The PDK used here is ASAP7 with modified .lib files: the timing, capacitance and power values were changed, while the .lef, .gds and wire RC files are unchanged. All results below are for the modified .lib, and differ from what the original PDK gives.

## config.mk

```make
export PLATFORM = asap7
export DESIGN_NAME = cla_word_sequencer
export DESIGN_NICKNAME = d
export VERILOG_FILES = /design/src/rtl/cla_word_sequencer.sv
export SDC_FILE = /design/constraint.sdc
export NUM_CORES = 1
export LEC_CHECK = 0
export ABC_CLOCK_PERIOD_IN_PS = 447
export BUFFER_PORTS_ARGS = -buffer_cell BUFx3_ASAP7_75t_R
export CAP_MARGIN = 0
export CORE_ASPECT_RATIO = 0.7
export CORE_MARGIN = 1
export CORE_UTILIZATION = 45
export CORNER = TC
export DETAILED_ROUTE_END_ITERATION = 8
export PLACE_DENSITY = 0.69
export SLEW_MARGIN = 10
export SYNTH_ARGS = -nofsm -noshare
export SYNTH_HDL_FRONTEND = slang
export SYNTH_SLANG_ARGS = --single-unit
export TC_NLDM_LIB_FILES = /design/modified/asap7sc7p5t_AO_RVT_TT_nldm_211120.lib /design/modified/asap7sc7p5t_INVBUF_RVT_TT_nldm_220122.lib /design/modified/asap7sc7p5t_OA_RVT_TT_nldm_211120.lib /design/modified/asap7sc7p5t_SIMPLE_RVT_TT_nldm_211120.lib /design/modified/asap7sc7p5t_SEQ_RVT_TT_nldm_220123.lib
```

## constraint.sdc

```tcl
# times in ps, capacitances in fF
create_clock -name clk -period 447 [get_ports clk]
set_input_delay 44.7 -clock clk [delete_from_list [all_inputs] [get_ports clk]]
set_output_delay 44.7 -clock clk [all_outputs]
set_load 2 [all_outputs]
```

## src/rtl/cla_word_sequencer.sv

```systemverilog
// Sequences an external 8-bit CLA slice over WORDS byte slices, least-significant first,
// to build a multi-precision add/subtract. The slice carry is registered and chained.
module cla_word_sequencer #(
    parameter int unsigned WORDS  = 4,
    parameter int unsigned SETTLE = 2
) (
    input  logic                 clk,
    input  logic                 rst_n,
    input  logic                 start_valid,
    output logic                 start_ready,
    input  logic                 op_sub,
    input  logic [8*WORDS-1:0]   a_in,
    input  logic [8*WORDS-1:0]   b_in,
    output logic                 res_valid,
    input  logic                 res_ready,
    output logic [8*WORDS-1:0]   result,
    output logic                 carry_out,
    output logic                 overflow,
    output logic [7:0]           cla_a,
    output logic [7:0]           cla_b,
    output logic                 cla_ci,
    input  logic [7:0]           cla_sum,
    input  logic                 cla_co
);
    localparam int unsigned W    = 8 * WORDS;
    localparam int unsigned IdxW = (WORDS > 1) ? $clog2(WORDS) : 1;
    localparam int unsigned CntW = (SETTLE > 1) ? $clog2(SETTLE) : 1;
    localparam logic [IdxW-1:0] LastIdx   = IdxW'(WORDS - 1);
    localparam logic [CntW-1:0] SettleTop = CntW'(SETTLE - 1);

    typedef enum logic [1:0] {StIdle, StExec, StDone} state_e;

    state_e          state_q, state_d;
    logic [IdxW-1:0] idx_q, idx_d;
    logic [CntW-1:0] cnt_q, cnt_d;
    logic            carry_q, carry_d;
    logic [W-1:0]    a_q, a_d;
    logic [W-1:0]    b_q, b_d;
    logic [W-1:0]    sum_q, sum_d;
    logic [W-1:0]    result_q, result_d;
    logic            co_q, co_d;
    logic            ovf_q, ovf_d;

    // Working sum is kept apart from the published result so outputs hold until the next DONE.
    always_comb begin
        state_d  = state_q;
        idx_d    = idx_q;
        cnt_d    = cnt_q;
        carry_d  = carry_q;
        a_d      = a_q;
        b_d      = b_q;
        sum_d    = sum_q;
        result_d = result_q;
        co_d     = co_q;
        ovf_d    = ovf_q;
        unique case (state_q)
            StIdle: begin
                if (start_valid) begin
                    a_d     = a_in;
                    b_d     = op_sub ? ~b_in : b_in;
                    carry_d = op_sub;
                    idx_d   = '0;
                    cnt_d   = SettleTop;
                    state_d = StExec;
                end
            end
            StExec: begin
                if (cnt_q != '0) begin
                    cnt_d = cnt_q - 1'b1;
                end else begin
                    sum_d[{idx_q, 3'b000} +: 8] = cla_sum;
                    carry_d = cla_co;
                    if (idx_q == LastIdx) begin
                        state_d  = StDone;
                        result_d = sum_d;
                        co_d     = cla_co;
                        ovf_d    = (a_q[W-1] == b_q[W-1]) && (sum_d[W-1] != a_q[W-1]);
                    end else begin
                        idx_d = idx_q + 1'b1;
                        cnt_d = SettleTop;
                    end
                end
            end
            StDone: begin
                if (res_ready) begin
                    state_d = StIdle;
                end
            end
            default: state_d = StIdle;
        endcase
    end

    always_ff @(posedge clk or negedge rst_n) begin
        if (!rst_n) begin
            state_q  <= StIdle;
            idx_q    <= '0;
            cnt_q    <= '0;
            carry_q  <= 1'b0;
            a_q      <= '0;
            b_q      <= '0;
            sum_q    <= '0;
            result_q <= '0;
            co_q     <= 1'b0;
            ovf_q    <= 1'b0;
        end else begin
            state_q  <= state_d;
            idx_q    <= idx_d;
            cnt_q    <= cnt_d;
            carry_q  <= carry_d;
            a_q      <= a_d;
            b_q      <= b_d;
            sum_q    <= sum_d;
            result_q <= result_d;
            co_q     <= co_d;
            ovf_q    <= ovf_d;
        end
    end

    // Slice operands come straight from registers, so they stay stable across the settle window.
    always_comb begin
        start_ready = (state_q == StIdle);
        res_valid   = (state_q == StDone);
        result      = result_q;
        carry_out   = co_q;
        overflow    = ovf_q;
        cla_a       = '0;
        cla_b       = '0;
        cla_ci      = 1'b0;
        if (state_q == StExec) begin
            cla_a  = a_q[{idx_q, 3'b000} +: 8];
            cla_b  = b_q[{idx_q, 3'b000} +: 8];
            cla_ci = carry_q;
        end
    end
endmodule

```

## asap7_excerpts/config.mk

```make
# From asap7/config.mk (excerpt)
# A value set with ?= is a default, which the design's own settings replace.
export DONT_USE_CELLS          = *x1p*_ASAP7* *xp*_ASAP7*
export DONT_USE_CELLS          += SDF* ICG*
export MIN_ROUTING_LAYER       ?= M2
export MIN_CLK_ROUTING_LAYER   ?= M4
export MAX_ROUTING_LAYER       ?= M7
```

## asap7_excerpts/tech.lef

```lef
# From asap7/lef/asap7_tech_1x_201209.lef (excerpt)
LAYER M2
  TYPE ROUTING ;
  DIRECTION HORIZONTAL ;
  WIDTH 0.018 ;
  PITCH 0.045 0.036 ;
END M2
LAYER M3
  TYPE ROUTING ;
  DIRECTION VERTICAL ;
  PITCH 0.036 ;
  WIDTH 0.018 ;
END M3
LAYER M4
  TYPE ROUTING ;
  DIRECTION HORIZONTAL ;
  PITCH 0.048 ;
  WIDTH 0.024 ;
END M4
LAYER M5
  TYPE ROUTING ;
  DIRECTION VERTICAL ;
  PITCH 0.048 ;
  WIDTH 0.024 ;
END M5
LAYER M6
  TYPE ROUTING ;
  DIRECTION HORIZONTAL ;
  PITCH 0.064 ;
  WIDTH 0.032 ;
END M6
LAYER M7
  TYPE ROUTING ;
  DIRECTION VERTICAL ;
  PITCH 0.064 ;
  WIDTH 0.032 ;
  TYPE ROUTING ;
  DIRECTION VERTICAL ;
END M7
# From asap7/lef/asap7sc7p5t_28_R_1x_220121a.lef (excerpt)
SITE asap7sc7p5t
  CLASS CORE ;
  SIZE 0.054 BY 0.270 ;
END asap7sc7p5t
```

## asap7_excerpts/setRC.tcl

```tcl
# From asap7/setRC.tcl (excerpt)
# Resistance in kohm and capacitance in fF, per um of wire. Final timing uses extracted values instead.
set_layer_rc -layer M2 -resistance 4.62311E-02 -capacitance 1.84542E-01
set_layer_rc -layer M3 -resistance 3.63251E-02 -capacitance 1.53955E-01
set_layer_rc -layer M4 -resistance 2.03083E-02 -capacitance 1.89434E-01
set_layer_rc -layer M5 -resistance 1.93005E-02 -capacitance 1.71593E-01
set_layer_rc -layer M6 -resistance 1.18619E-02 -capacitance 1.76146E-01
set_layer_rc -layer M7 -resistance 1.25311E-02 -capacitance 1.47030E-01
set_wire_rc -signal -resistance 3.23151E-02 -capacitance 1.73323E-01
set_wire_rc -clock -resistance 5.13971E-02 -capacitance 1.44549E-01
```

## asap7_excerpts/modified/cells.lib

```liberty
/* modified .lib (not the original values) */
/* An excerpt, not the whole library; the values are the modified ones that the flow read. Cells:
   for some kinds of gate, the type with the most instances after synthesis. It also covers part of
   the worst setup path after layout. Delay tables are given for some arcs of that path, cut to the
   rows and columns near its slews and loads. Further tables are examples, with their first few
   index points only. Units and nominal conditions, the same in each file, are given once.
   Everything else is left out. */
/* /design/modified/asap7sc7p5t_AO_RVT_TT_nldm_211120.lib (modified) */
library (asap7sc7p5t_AO_RVT_TT_nldm_211120) {
  delay_model : table_lookup;
  capacitive_load_unit (1,ff);
  leakage_power_unit : "1pW";
  time_unit : "1ps";
  voltage_unit : "1V";
  nom_voltage : 0.7;
  lu_table_template (delay_template_7x7_x1) {
    variable_1 : input_net_transition;
    variable_2 : total_output_net_capacitance;
  }
  cell (AO21x1_ASAP7_75t_R) {
    area : 0.08748;
    leakage_power () {
      value : 77.6531;
    }
    pin (Y) {
      direction : output;
      function : "(A1 * A2) + (B)";
      timing () {
        related_pin : "A1";
        timing_sense : positive_unate;
        timing_type : combinational;
        cell_rise (delay_template_7x7_x1) {
          index_1 ("5, 10");
          index_2 ("0.72, 1.44, 2.88");
          values ( \
            "15.4822, 18.521, 24.0427", \
            "16.511, 19.5483, 25.0649" \
          );
        }
      }
    }
    pin (A1) {
      direction : input;
      capacitance : 0.594947;
    }
    pin (A2) {
      direction : input;
      capacitance : 0.609921;
    }
    pin (B) {
      direction : input;
      capacitance : 0.610689;
    }
  }
}
/* /design/modified/asap7sc7p5t_INVBUF_RVT_TT_nldm_220122.lib (modified) */
library (asap7sc7p5t_INVBUF_RVT_TT_nldm_211120) {
  lu_table_template (delay_template_7x7_x1) {
    variable_1 : input_net_transition;
    variable_2 : total_output_net_capacitance;
  }
  cell (BUFx2_ASAP7_75t_R) {
    area : 0.0729;
    leakage_power () {
      value : 87.3126;
    }
    pin (Y) {
      direction : output;
      function : "A";
    }
    pin (A) {
      direction : input;
      capacitance : 0.454137;
    }
  }
  cell (BUFx3_ASAP7_75t_R) {
    area : 0.08748;
    pin (Y) {
      direction : output;
      function : "A";
      timing () {
        related_pin : "A";
        timing_sense : positive_unate;
        timing_type : combinational;
        cell_fall (delay_template_7x7_x1) {
          index_1 ("5, 10");
          index_2 ("1.44, 2.88");
          values ( \
            "15.1419, 17.1687", \
            "16.6829, 18.7154" \
          );
        }
      }
    }
    pin (A) {
      direction : input;
      capacitance : 0.535152;
    }
  }
  cell (BUFx6f_ASAP7_75t_R) {
    area : 0.1458;
    pin (Y) {
      direction : output;
      function : "A";
      timing () {
        related_pin : "A";
        timing_sense : positive_unate;
        timing_type : combinational;
        cell_fall (delay_template_7x7_x1) {
          index_1 ("40, 80, 160");
          index_2 ("46.08, 92.16, 184.32");
          values ( \
            "48.2757, 71.3871, 117.364", \
            "56.4053, 79.4331, 125.351", \
            "67.6087, 90.6508, 136.694" \
          );
        }
      }
    }
    pin (A) {
      direction : input;
      capacitance : 1.02244;
    }
  }
  cell (INVx1_ASAP7_75t_R) {
    area : 0.04374;
    leakage_power () {
      value : 30.1837;
    }
    pin (Y) {
      direction : output;
      function : "!A";
      timing () {
        related_pin : "A";
        timing_sense : negative_unate;
        timing_type : combinational;
        cell_rise (delay_template_7x7_x1) {
          index_1 ("5, 10");
          index_2 ("0.72, 1.44, 2.88");
          values ( \
            "5.31851, 7.57776, 11.9931", \
            "6.69851, 8.94424, 13.3309" \
          );
        }
      }
    }
    pin (A) {
      direction : input;
      capacitance : 0.502142;
    }
  }
}
/* /design/modified/asap7sc7p5t_OA_RVT_TT_nldm_211120.lib (modified) */
library (asap7sc7p5t_OA_RVT_TT_nldm_211120) {
  lu_table_template (delay_template_7x7_x1) {
    variable_1 : input_net_transition;
    variable_2 : total_output_net_capacitance;
  }
  power_lut_template (power_template_7x7_x1) {
    variable_1 : input_transition_time;
    variable_2 : total_output_net_capacitance;
  }
  cell (OA211x2_ASAP7_75t_R) {
    area : 0.11664;
    pin (Y) {
      direction : output;
      function : "(A1 * B * C) + (A2 * B * C)";
      timing () {
        related_pin : "A2";
        timing_sense : positive_unate;
        timing_type : combinational;
        cell_fall (delay_template_7x7_x1) {
          index_1 ("80, 160, 320");
          index_2 ("1.44, 2.88");
          values ( \
            "45.3, 48.7895", \
            "58.2309, 62.0058", \
            "76.8353, 80.8885" \
          );
        }
      }
    }
    pin (A1) {
      direction : input;
      capacitance : 0.375831;
    }
    pin (A2) {
      direction : input;
      capacitance : 0.398019;
    }
    pin (B) {
      direction : input;
      capacitance : 0.303235;
    }
    pin (C) {
      direction : input;
      capacitance : 0.31143;
    }
  }
  cell (OA21x2_ASAP7_75t_R) {
    area : 0.10206;
    leakage_power () {
      value : 108.471;
    }
    pin (Y) {
      direction : output;
      function : "(A1 * B) + (A2 * B)";
      timing () {
        related_pin : "A1";
        timing_sense : positive_unate;
        timing_type : combinational;
        cell_fall (delay_template_7x7_x1) {
          index_1 ("10, 20, 40");
          index_2 ("1.44, 2.88, 5.76");
          values ( \
            "21.3493, 24.3046, 29.1874", \
            "23.4943, 26.4461, 31.3319", \
            "27.403, 30.3753, 35.2959" \
          );
        }
      }
      internal_power () {
        related_pin : "B";
        when : "(!A1 * A2)";
        rise_power (power_template_7x7_x1) {
          index_1 ("5, 10, 20");
          index_2 ("1.44, 2.88, 5.76");
          values ( \
            "0.221405, 0.232105, 0.24296", \
            "0.216685, 0.227062, 0.238195", \
            "0.211351, 0.216155, 0.228246" \
          );
        }
      }
    }
    pin (A1) {
      direction : input;
      capacitance : 0.427107;
    }
    pin (A2) {
      direction : input;
      capacitance : 0.450366;
    }
    pin (B) {
      direction : input;
      capacitance : 0.440944;
    }
  }
}
/* /design/modified/asap7sc7p5t_SIMPLE_RVT_TT_nldm_211120.lib (modified) */
library (asap7sc7p5t_SIMPLE_RVT_TT_nldm_211120) {
  lu_table_template (delay_template_7x7_x1) {
    variable_1 : input_net_transition;
    variable_2 : total_output_net_capacitance;
  }
  power_lut_template (power_template_7x7_x1) {
    variable_1 : input_transition_time;
    variable_2 : total_output_net_capacitance;
  }
  cell (AND2x2_ASAP7_75t_R) {
    area : 0.08748;
    leakage_power () {
      value : 143.795;
    }
    pin (Y) {
      direction : output;
      function : "(A * B)";
      timing () {
        related_pin : "A";
        timing_sense : positive_unate;
        timing_type : combinational;
        cell_rise (delay_template_7x7_x1) {
          index_1 ("5, 10");
          index_2 ("1.44, 2.88, 5.76");
          values ( \
            "10.2032, 12.0847, 15.3536", \
            "10.8392, 12.715, 15.9965" \
          );
        }
      }
    }
    pin (A) {
      direction : input;
      capacitance : 0.449493;
    }
    pin (B) {
      direction : input;
      capacitance : 0.489479;
    }
  }
  cell (NAND2x1_ASAP7_75t_R) {
    area : 0.08748;
    leakage_power () {
      value : 78.4625;
    }
    pin (Y) {
      direction : output;
      function : "(!A) + (!B)";
      timing () {
        related_pin : "A";
        timing_sense : negative_unate;
        timing_type : combinational;
        cell_rise (delay_template_7x7_x1) {
          index_1 ("5, 10, 20");
          index_2 ("0.72, 1.44, 2.88");
          values ( \
            "5.60363, 7.2043, 10.3263", \
            "6.52995, 8.18316, 11.2947", \
            "8.50538, 10.1274, 13.2776" \
          );
        }
      }
      internal_power () {
        related_pin : "B";
        rise_power (power_template_7x7_x1) {
          index_1 ("5, 10, 20");
          index_2 ("0.72, 1.44");
          values ( \
            "0.236552, 0.245962", \
            "0.227246, 0.234618", \
            "0.21804, 0.223649" \
          );
        }
      }
    }
    pin (A) {
      direction : input;
      capacitance : 0.891165;
    }
    pin (B) {
      direction : input;
      capacitance : 0.891298;
    }
  }
  cell (NOR2x1_ASAP7_75t_R) {
    area : 0.08748;
    leakage_power () {
      value : 54.1614;
    }
    pin (Y) {
      direction : output;
      function : "(!A * !B)";
      timing () {
        related_pin : "A";
        timing_sense : negative_unate;
        timing_type : combinational;
        cell_rise (delay_template_7x7_x1) {
          index_1 ("5, 10, 20");
          index_2 ("0.72, 1.44, 2.88");
          values ( \
            "7.21701, 9.39869, 13.6966", \
            "8.38622, 10.5851, 14.9054", \
            "10.2426, 12.6894, 17.0329" \
          );
        }
      }
    }
    pin (A) {
      direction : input;
      capacitance : 0.991346;
    }
    pin (B) {
      direction : input;
      capacitance : 1.00701;
    }
  }
  cell (OR4x1_ASAP7_75t_R) {
    area : 0.10206;
    leakage_power () {
      value : 53.2961;
    }
    pin (Y) {
      direction : output;
      function : "(A) + (B) + (C) + (D)";
      timing () {
        related_pin : "A";
        timing_sense : positive_unate;
        timing_type : combinational;
        cell_rise (delay_template_7x7_x1) {
          index_1 ("5, 10");
          index_2 ("0.72, 1.44");
          values ( \
            "10.9322, 13.4154", \
            "12.305, 14.7765" \
          );
        }
      }
    }
    pin (A) {
      direction : input;
      capacitance : 0.655793;
    }
    pin (B) {
      direction : input;
      capacitance : 0.60704;
    }
    pin (C) {
      direction : input;
      capacitance : 0.602555;
    }
    pin (D) {
      direction : input;
      capacitance : 0.623955;
    }
  }
  cell (TIEHIx1_ASAP7_75t_R) {
    area : 0.04374;
    leakage_power () {
      value : 0.587478;
    }
    pin (H) {
      direction : output;
      function : "1";
    }
  }
  cell (XNOR2x2_ASAP7_75t_R) {
    area : 0.16038;
    leakage_power () {
      value : 231.806;
    }
    pin (Y) {
      direction : output;
      function : "(A * B) + (!A * !B)";
      timing () {
        related_pin : "A";
        timing_sense : positive_unate;
        timing_type : combinational;
        when : "B";
        cell_rise (delay_template_7x7_x1) {
          index_1 ("5, 10");
          index_2 ("1.44, 2.88, 5.76");
          values ( \
            "21.8972, 25.5927, 31.939", \
            "23.0518, 26.7467, 33.0943" \
          );
        }
      }
    }
    pin (A) {
      direction : input;
      capacitance : 0.84621;
    }
    pin (B) {
      direction : input;
      capacitance : 0.818103;
    }
  }
}
/* /design/modified/asap7sc7p5t_SEQ_RVT_TT_nldm_220123.lib (modified) */
library (asap7sc7p5t_SEQ_RVT_TT_nldm_220123) {
  lu_table_template (delay_template_7x7) {
    variable_1 : input_net_transition;
    variable_2 : total_output_net_capacitance;
  }
  power_lut_template (passive_power_template_7x1) {
    variable_1 : input_transition_time;
  }
  cell (DFFASRHQNx1_ASAP7_75t_R) {
    area : 0.37908;
    leakage_power () {
      value : 213.531;
    }
    pin (QN) {
      direction : output;
      function : "IQN";
      timing () {
        related_pin : "CLK";
        timing_sense : non_unate;
        timing_type : rising_edge;
        cell_fall (delay_template_7x7) {
          index_1 ("10, 20");
          index_2 ("11.52, 23.04, 46.08");
          values ( \
            "94.6345, 129.918, 198.242", \
            "97.6967, 132.981, 201.306" \
          );
        }
      }
    }
    pin (CLK) {
      direction : input;
      capacitance : 0.435125;
      internal_power () {
        when : "(!D * !RESETN * !SETN * !QN)";
        rise_power (passive_power_template_7x1) {
          index_1 ("5, 10, 20");
          values ( \
            "0.320417, 0.31693, 0.311074" \
          );
        }
      }
    }
    pin (D) {
      direction : input;
      capacitance : 0.527978;
    }
    pin (RESETN) {
      direction : input;
      capacitance : 0.695403;
    }
    pin (SETN) {
      direction : input;
      capacitance : 1.01468;
    }
    ff (IQN,IQNN) {
      clear : "!SETN";
      clocked_on : "CLK";
      next_state : "!D";
      preset : "!RESETN";
    }
  }
}
```

The following results are with the modified .lib, not the original.
# Cells and area after synthesis, for the excerpt's cell types
# synth_cell_usage
cell_type,n,total_area_um2
DFFASRHQNx1,128,48.522
INVx1,85,3.718
NAND2x1,66,5.774
OA21x2,58,5.919
BUFx2,53,3.864
OA211x2,37,4.316
AO21x1,37,3.237
OR4x1,35,3.572
AND2x2,21,1.837
NOR2x1,17,1.487
XNOR2x2,16,2.566
BUFx3,11,0.962
BUFx6f,2,0.292
TIEHIx1,1,0.044
types not in the excerpt (11),101,12.335
total,668,98.444

# Worst setup path after layout, arc by arc
# With extracted wires. A load is pins plus wire; the timer also models wire resistance, so a delay can differ from the table's value at that load.
# layout_path_start
path_kind,register to output
launch_clk_at_ps,69.9
# layout_path_arcs
cell_type,arc,edges,wire_delay_in_ps,in_slew_ps,fanout,load_cap_fF,cell_delay_ps,out_arrival_ps
DFFASRHQNx1,CLK->QN,rise->fall,0.0,12.6,21,13.11,99.7,169.7
BUFx6f,A->Y,fall->fall,0.6,97.8,64,48.74,48.6,218.8
OA211x2,A2->Y,fall->fall,21.6,90.7,1,0.49,44.7,285.1
OA21x2,A1->Y,fall->fall,0.0,13.0,1,0.94,20.9,306.1
BUFx3,A->Y,fall->fall,0.1,8.1,1,2.45,17.4,323.6
# layout_path_end
arrival_ps,323.9
t_required_ps,402.3
path_slack_ps,78.4

The following results are with the modified .lib, not the original.
==> qor.json <==
{
  "status": {
    "result_of_the_run": "finished, final reports clean"
  },
  "yosys": {
    "yosys.cell_types.count": 25,
    "synth.area.top_cells": "DFFASRHQNx1, OA21x2, NAND2x1",
    "synth_simple_gate_area_share_pct": 16.87,
    "ys_ff_latch": 128,
    "synth_warnings": 1,
    "fraction_of_synthesized_cell_area_taken_by_the_top_area_cell_type_pct": 49.29,
    "xor_xnor_portion_of_the_synthesized_cell_area_pct": 5.213,
    "post-synth-top-area-cell": "DFFASRHQNx1",
    "postSynthAreaPerCell_sq_um": 0.1474,
    "synth_area_sq_um": 98.44,
    "synth_sequential_area_ratio_pct": 49.29,
    "synthAdderAreaFrac_pct": 0,
    "synth_comb_area_leader": "compound AO/OA/AOI/OAI gates",
    "netlist_instances": 668,
    "fraction_of_the_mapped_netlist_area_in_compound_gates_pct": 19.61
  },
  "clock_tree": {
    "worstSkewPairLatency_ps": 70,
    "tritoncts_clock_tree": "built",
    "cts.path.max_buffers": 2,
    "clk_root_buf": "BUFx4",
    "htreeDepth": 4,
    "clock-sinks": 128,
    "postCtsSetupBuffers": 0,
    "number_of_cts_inserted_buffers": 17,
    "cts.clk_slew.worst_paths_ps": 13
  },
  "detailed_routing": {
    "m3_length_um": 846,
    "antenna_violating_nets_post_route": 0,
    "route.detailed.drc": 0,
    "dr_wl_cell_um": 1.971,
    "drtIter0Drc": 178,
    "drt_wl_total_mm": 2.005,
    "drt_first_pass_iters": 6,
    "detail_route.wirelength.m2_um": 831,
    "num_vias": 7014,
    "route.detailed.vias_per_inst": 6.897,
    "wl_m4_um": 247
  },
  "setup_path": {
    "worstPathRequired_ps": 402,
    "reg2reg_setup_slack_ps": 147,
    "reg2regPathDepth": 3,
    "r2r-end": "overflow",
    "crit_type": "reg2out",
    "critical_path_startpoint_category": "register",
    "critical_register_to_register_path_startpoint": "idx_q[0]",
    "critical_path.max_fanout": 64,
    "cp-end-kind": "output pin",
    "timing.critical_path.arrival_ps": 324
  },
  "sta": {
    "setup-violations-final": 0,
    "final.setup.tns_ps": 0,
    "grt_setup_unrepaired": "false",
    "post-route-period-util_pct": 82.47,
    "timing.clock.skew_ps": 4.421,
    "holdWs_ps": 4.360,
    "worstMarginPinSlew_ps": 226.4,
    "report.final.hold_viol_count": 0,
    "clock.fmax_mhz": 2713,
    "timing.final.max_slew_violations": 0,
    "timing.slew.headroom_pct": 29.26,
    "period_minus_slack_ps": 368.6
  },
  "layout": {
    "final_layout_size_suffix_gt1_share_pct": 37.43,
    "fin_cells": 1017,
    "layout-area-overhead-vs-synth_pct": 22.33,
    "n_antenna_cell": 0,
    "finish.utilization_pct": 56.31,
    "final_nets": 996,
    "layout.filler_cells": 1165
  },
  "global_route": {
    "number_of_global_route_vias_before_repair": 6266,
    "grt_first_pass_wirelength_mm": 3.184,
    "globalRouteOverflowTotal": 0,
    "grt_start_max_net_pins": 67,
    "track_usage_pct": 8.749
  },
  "placement": {
    "buffer_ports.inserted": 130,
    "detailedPlacementHpwl_mm": 1.353,
    "placedCellCount": 956,
    "place.gp.congestion": 0.5498
  },
  "pwr": {
    "total_leakage_power_nw": 57.54,
    "ir_worst_vdd_v": 0.004813,
    "power_per_cell_area_nw_per_um2": 18080
  },
  "hold_path": {
    "min-delay-path-class": "in2async"
  },
  "floorplan": {
    "dieWidth_um": 19.68,
    "die_h_um": 14.38,
    "core_region_area_sq_um": 213.9,
    "floorplan.die_area_sq_um": 282.9,
    "floorplan.initialDensity_pct": 46.03,
    "core.rowCount": 45,
    "floorplan.io_pins": 131
  },
  "run": {
    "maxCapViolations": 0
  }
}
timing repair:
| item | 4_1_cts | 5_1_grt |
|---|---|---|
| hold buffers | 33 | 0 |
| endpoints found under the setup margin | 0 | 0 |
| endpoints found under the hold margin | 33 | 0 |
| resized for setup | 0 | 0 |
cell usage in the layout, fill, tap and decap left out:
| cell type | n |
|---|---|
| BUFx10 | 16 |
| OR2x2 | 1 |
| XOR2x2 | 16 |
| NAND3x1 | 1 |
| NOR2x1 | 17 |
| OA21x2 | 58 |
| AND3x1 | 2 |
| OAI21x1 | 41 |
| BUFx2 | 34 |
| AO21x1 | 37 |
| BUFx3 | 134 |
| OR4x1 | 35 |
| INVx1 | 85 |
| DFFASRHQNx1 | 128 |
| OA211x2 | 37 |
| TIEHIx1 | 128 |
| AOI21x1 | 8 |
| OR3x1 | 2 |
| INVx3 | 3 |
| OR5x1 | 18 |
| BUFx6f | 3 |
| XNOR2x2 | 16 |
| AO32x1 | 1 |
| BUFx4f | 3 |
| AND5x1 | 8 |
| BUFx4 | 1 |
| NAND2x1 | 66 |
| AND2x2 | 21 |
| AND4x1 | 3 |
| INVx4 | 4 |
Yosys cell counts:
master and n:
NAND3x1 1, OAI21x1 41, INVx1 85, OR2x2 1, OR5x1 18, BUFx2 53, BUFx3 11, OR3x1 2
AOI21x1 8, XNOR2x2 16, OA211x2 37, OR4x1 35, NAND2x1 66, BUFx6f 2, TIEHIx1 1, AND3x1 2
XOR2x2 16, AO21x1 37, AND5x1 8, OA21x2 58, AO32x1 1, AND4x1 3, NOR2x1 17, AND2x2 21
DFFASRHQNx1 128
state kept, by name, indices dropped and copies added (netlist names):
signal     cells
result        32
carry_out      1
idx_q          2
a_q           32
b_q           32
state_q        2
carry_q        1
cnt_q          1
overflow       1
sum_q         24
layout make-up:
class | instances | area (sq um) | area share [%]
clock buffers | 21 | 3.791 | 3.148
clock inverters | 7 | 0.5686 | 0.4722
multi-input cells | 388 | 41.04 | 34.08
well taps | 90 | 2.624 | 2.179
tie cells | 128 | 5.599 | 4.649
flip-flops and latches | 128 | 48.52 | 40.29
repair buffers | 170 | 14.57 | 12.09
inverters | 85 | 3.718 | 3.087
worst max-delay path, stage by stage, from the launching register on:
cell	delay, ps
DFFASRHQNx1	100
BUFx6f	49
OA211x2	45
OA21x2	21
BUFx3	17
routing by layer:
layer | share of wire [%] | GRT usage, %
M6 | 0 | 0
M2 | 41 | 23.39
M7 | 0 | 0
M3 | 42 | 14.16
M5 | 3.9 | 2.869
M4 | 12 | 3.231
worst max path at each step:
stage / startpoint / endpoint / depth (start not counted)
after global placement: idx_q[0] / overflow / 3
after global routing: idx_q[0] / cla_b[2] / 4
after CTS: idx_q[0] / cla_b[3] / 4
final: idx_q[0] / cla_b[1] / 4
after floorplan: idx_q[0] / cla_b[7] / 5
after detailed placement: idx_q[0] / carry_out / 3
where the power goes:
group | leakage, nW | switching (mW) | internal (mW) | total, mW
Sequential | 16.8 | 0.104 | 0.698 | 0.803
Combinational | 36.8 | 0.432 | 0.578 | 1.01
Clock | 3.90 | 0.125 | 0.240 | 0.365
Total | 57.5 | 0.661 | 1.52 | 2.18
metrics by stage:
| step | power, mW | instance area [sq um] | setup WS (ps) |
|---|---|---|---|
| final | 2.177 | 120.4 | 78.35 |
| after global routing | 2.251 | 120.4 | 69.28 |
| after detailed placement | 1.815 | 113.7 | 158.2 |
| after CTS | 2.185 | 120.4 | 87.98 |
| after global placement | 1.809 | 113.7 | 160.8 |
| after floorplan | 1.617 | 104.0 | 238.2 |
logic make-up (layout without fill, tap and decap cells):
kind of cell,Yosys count,in the layout
other,1,128
DFF,128,128
and+or+nand+nor,174,174
buffers and inverters,151,283
xor gates and xnor gates,32,32
AOI/OAI and AO/OA,182,182
Power figures use the tool's default switching activity.
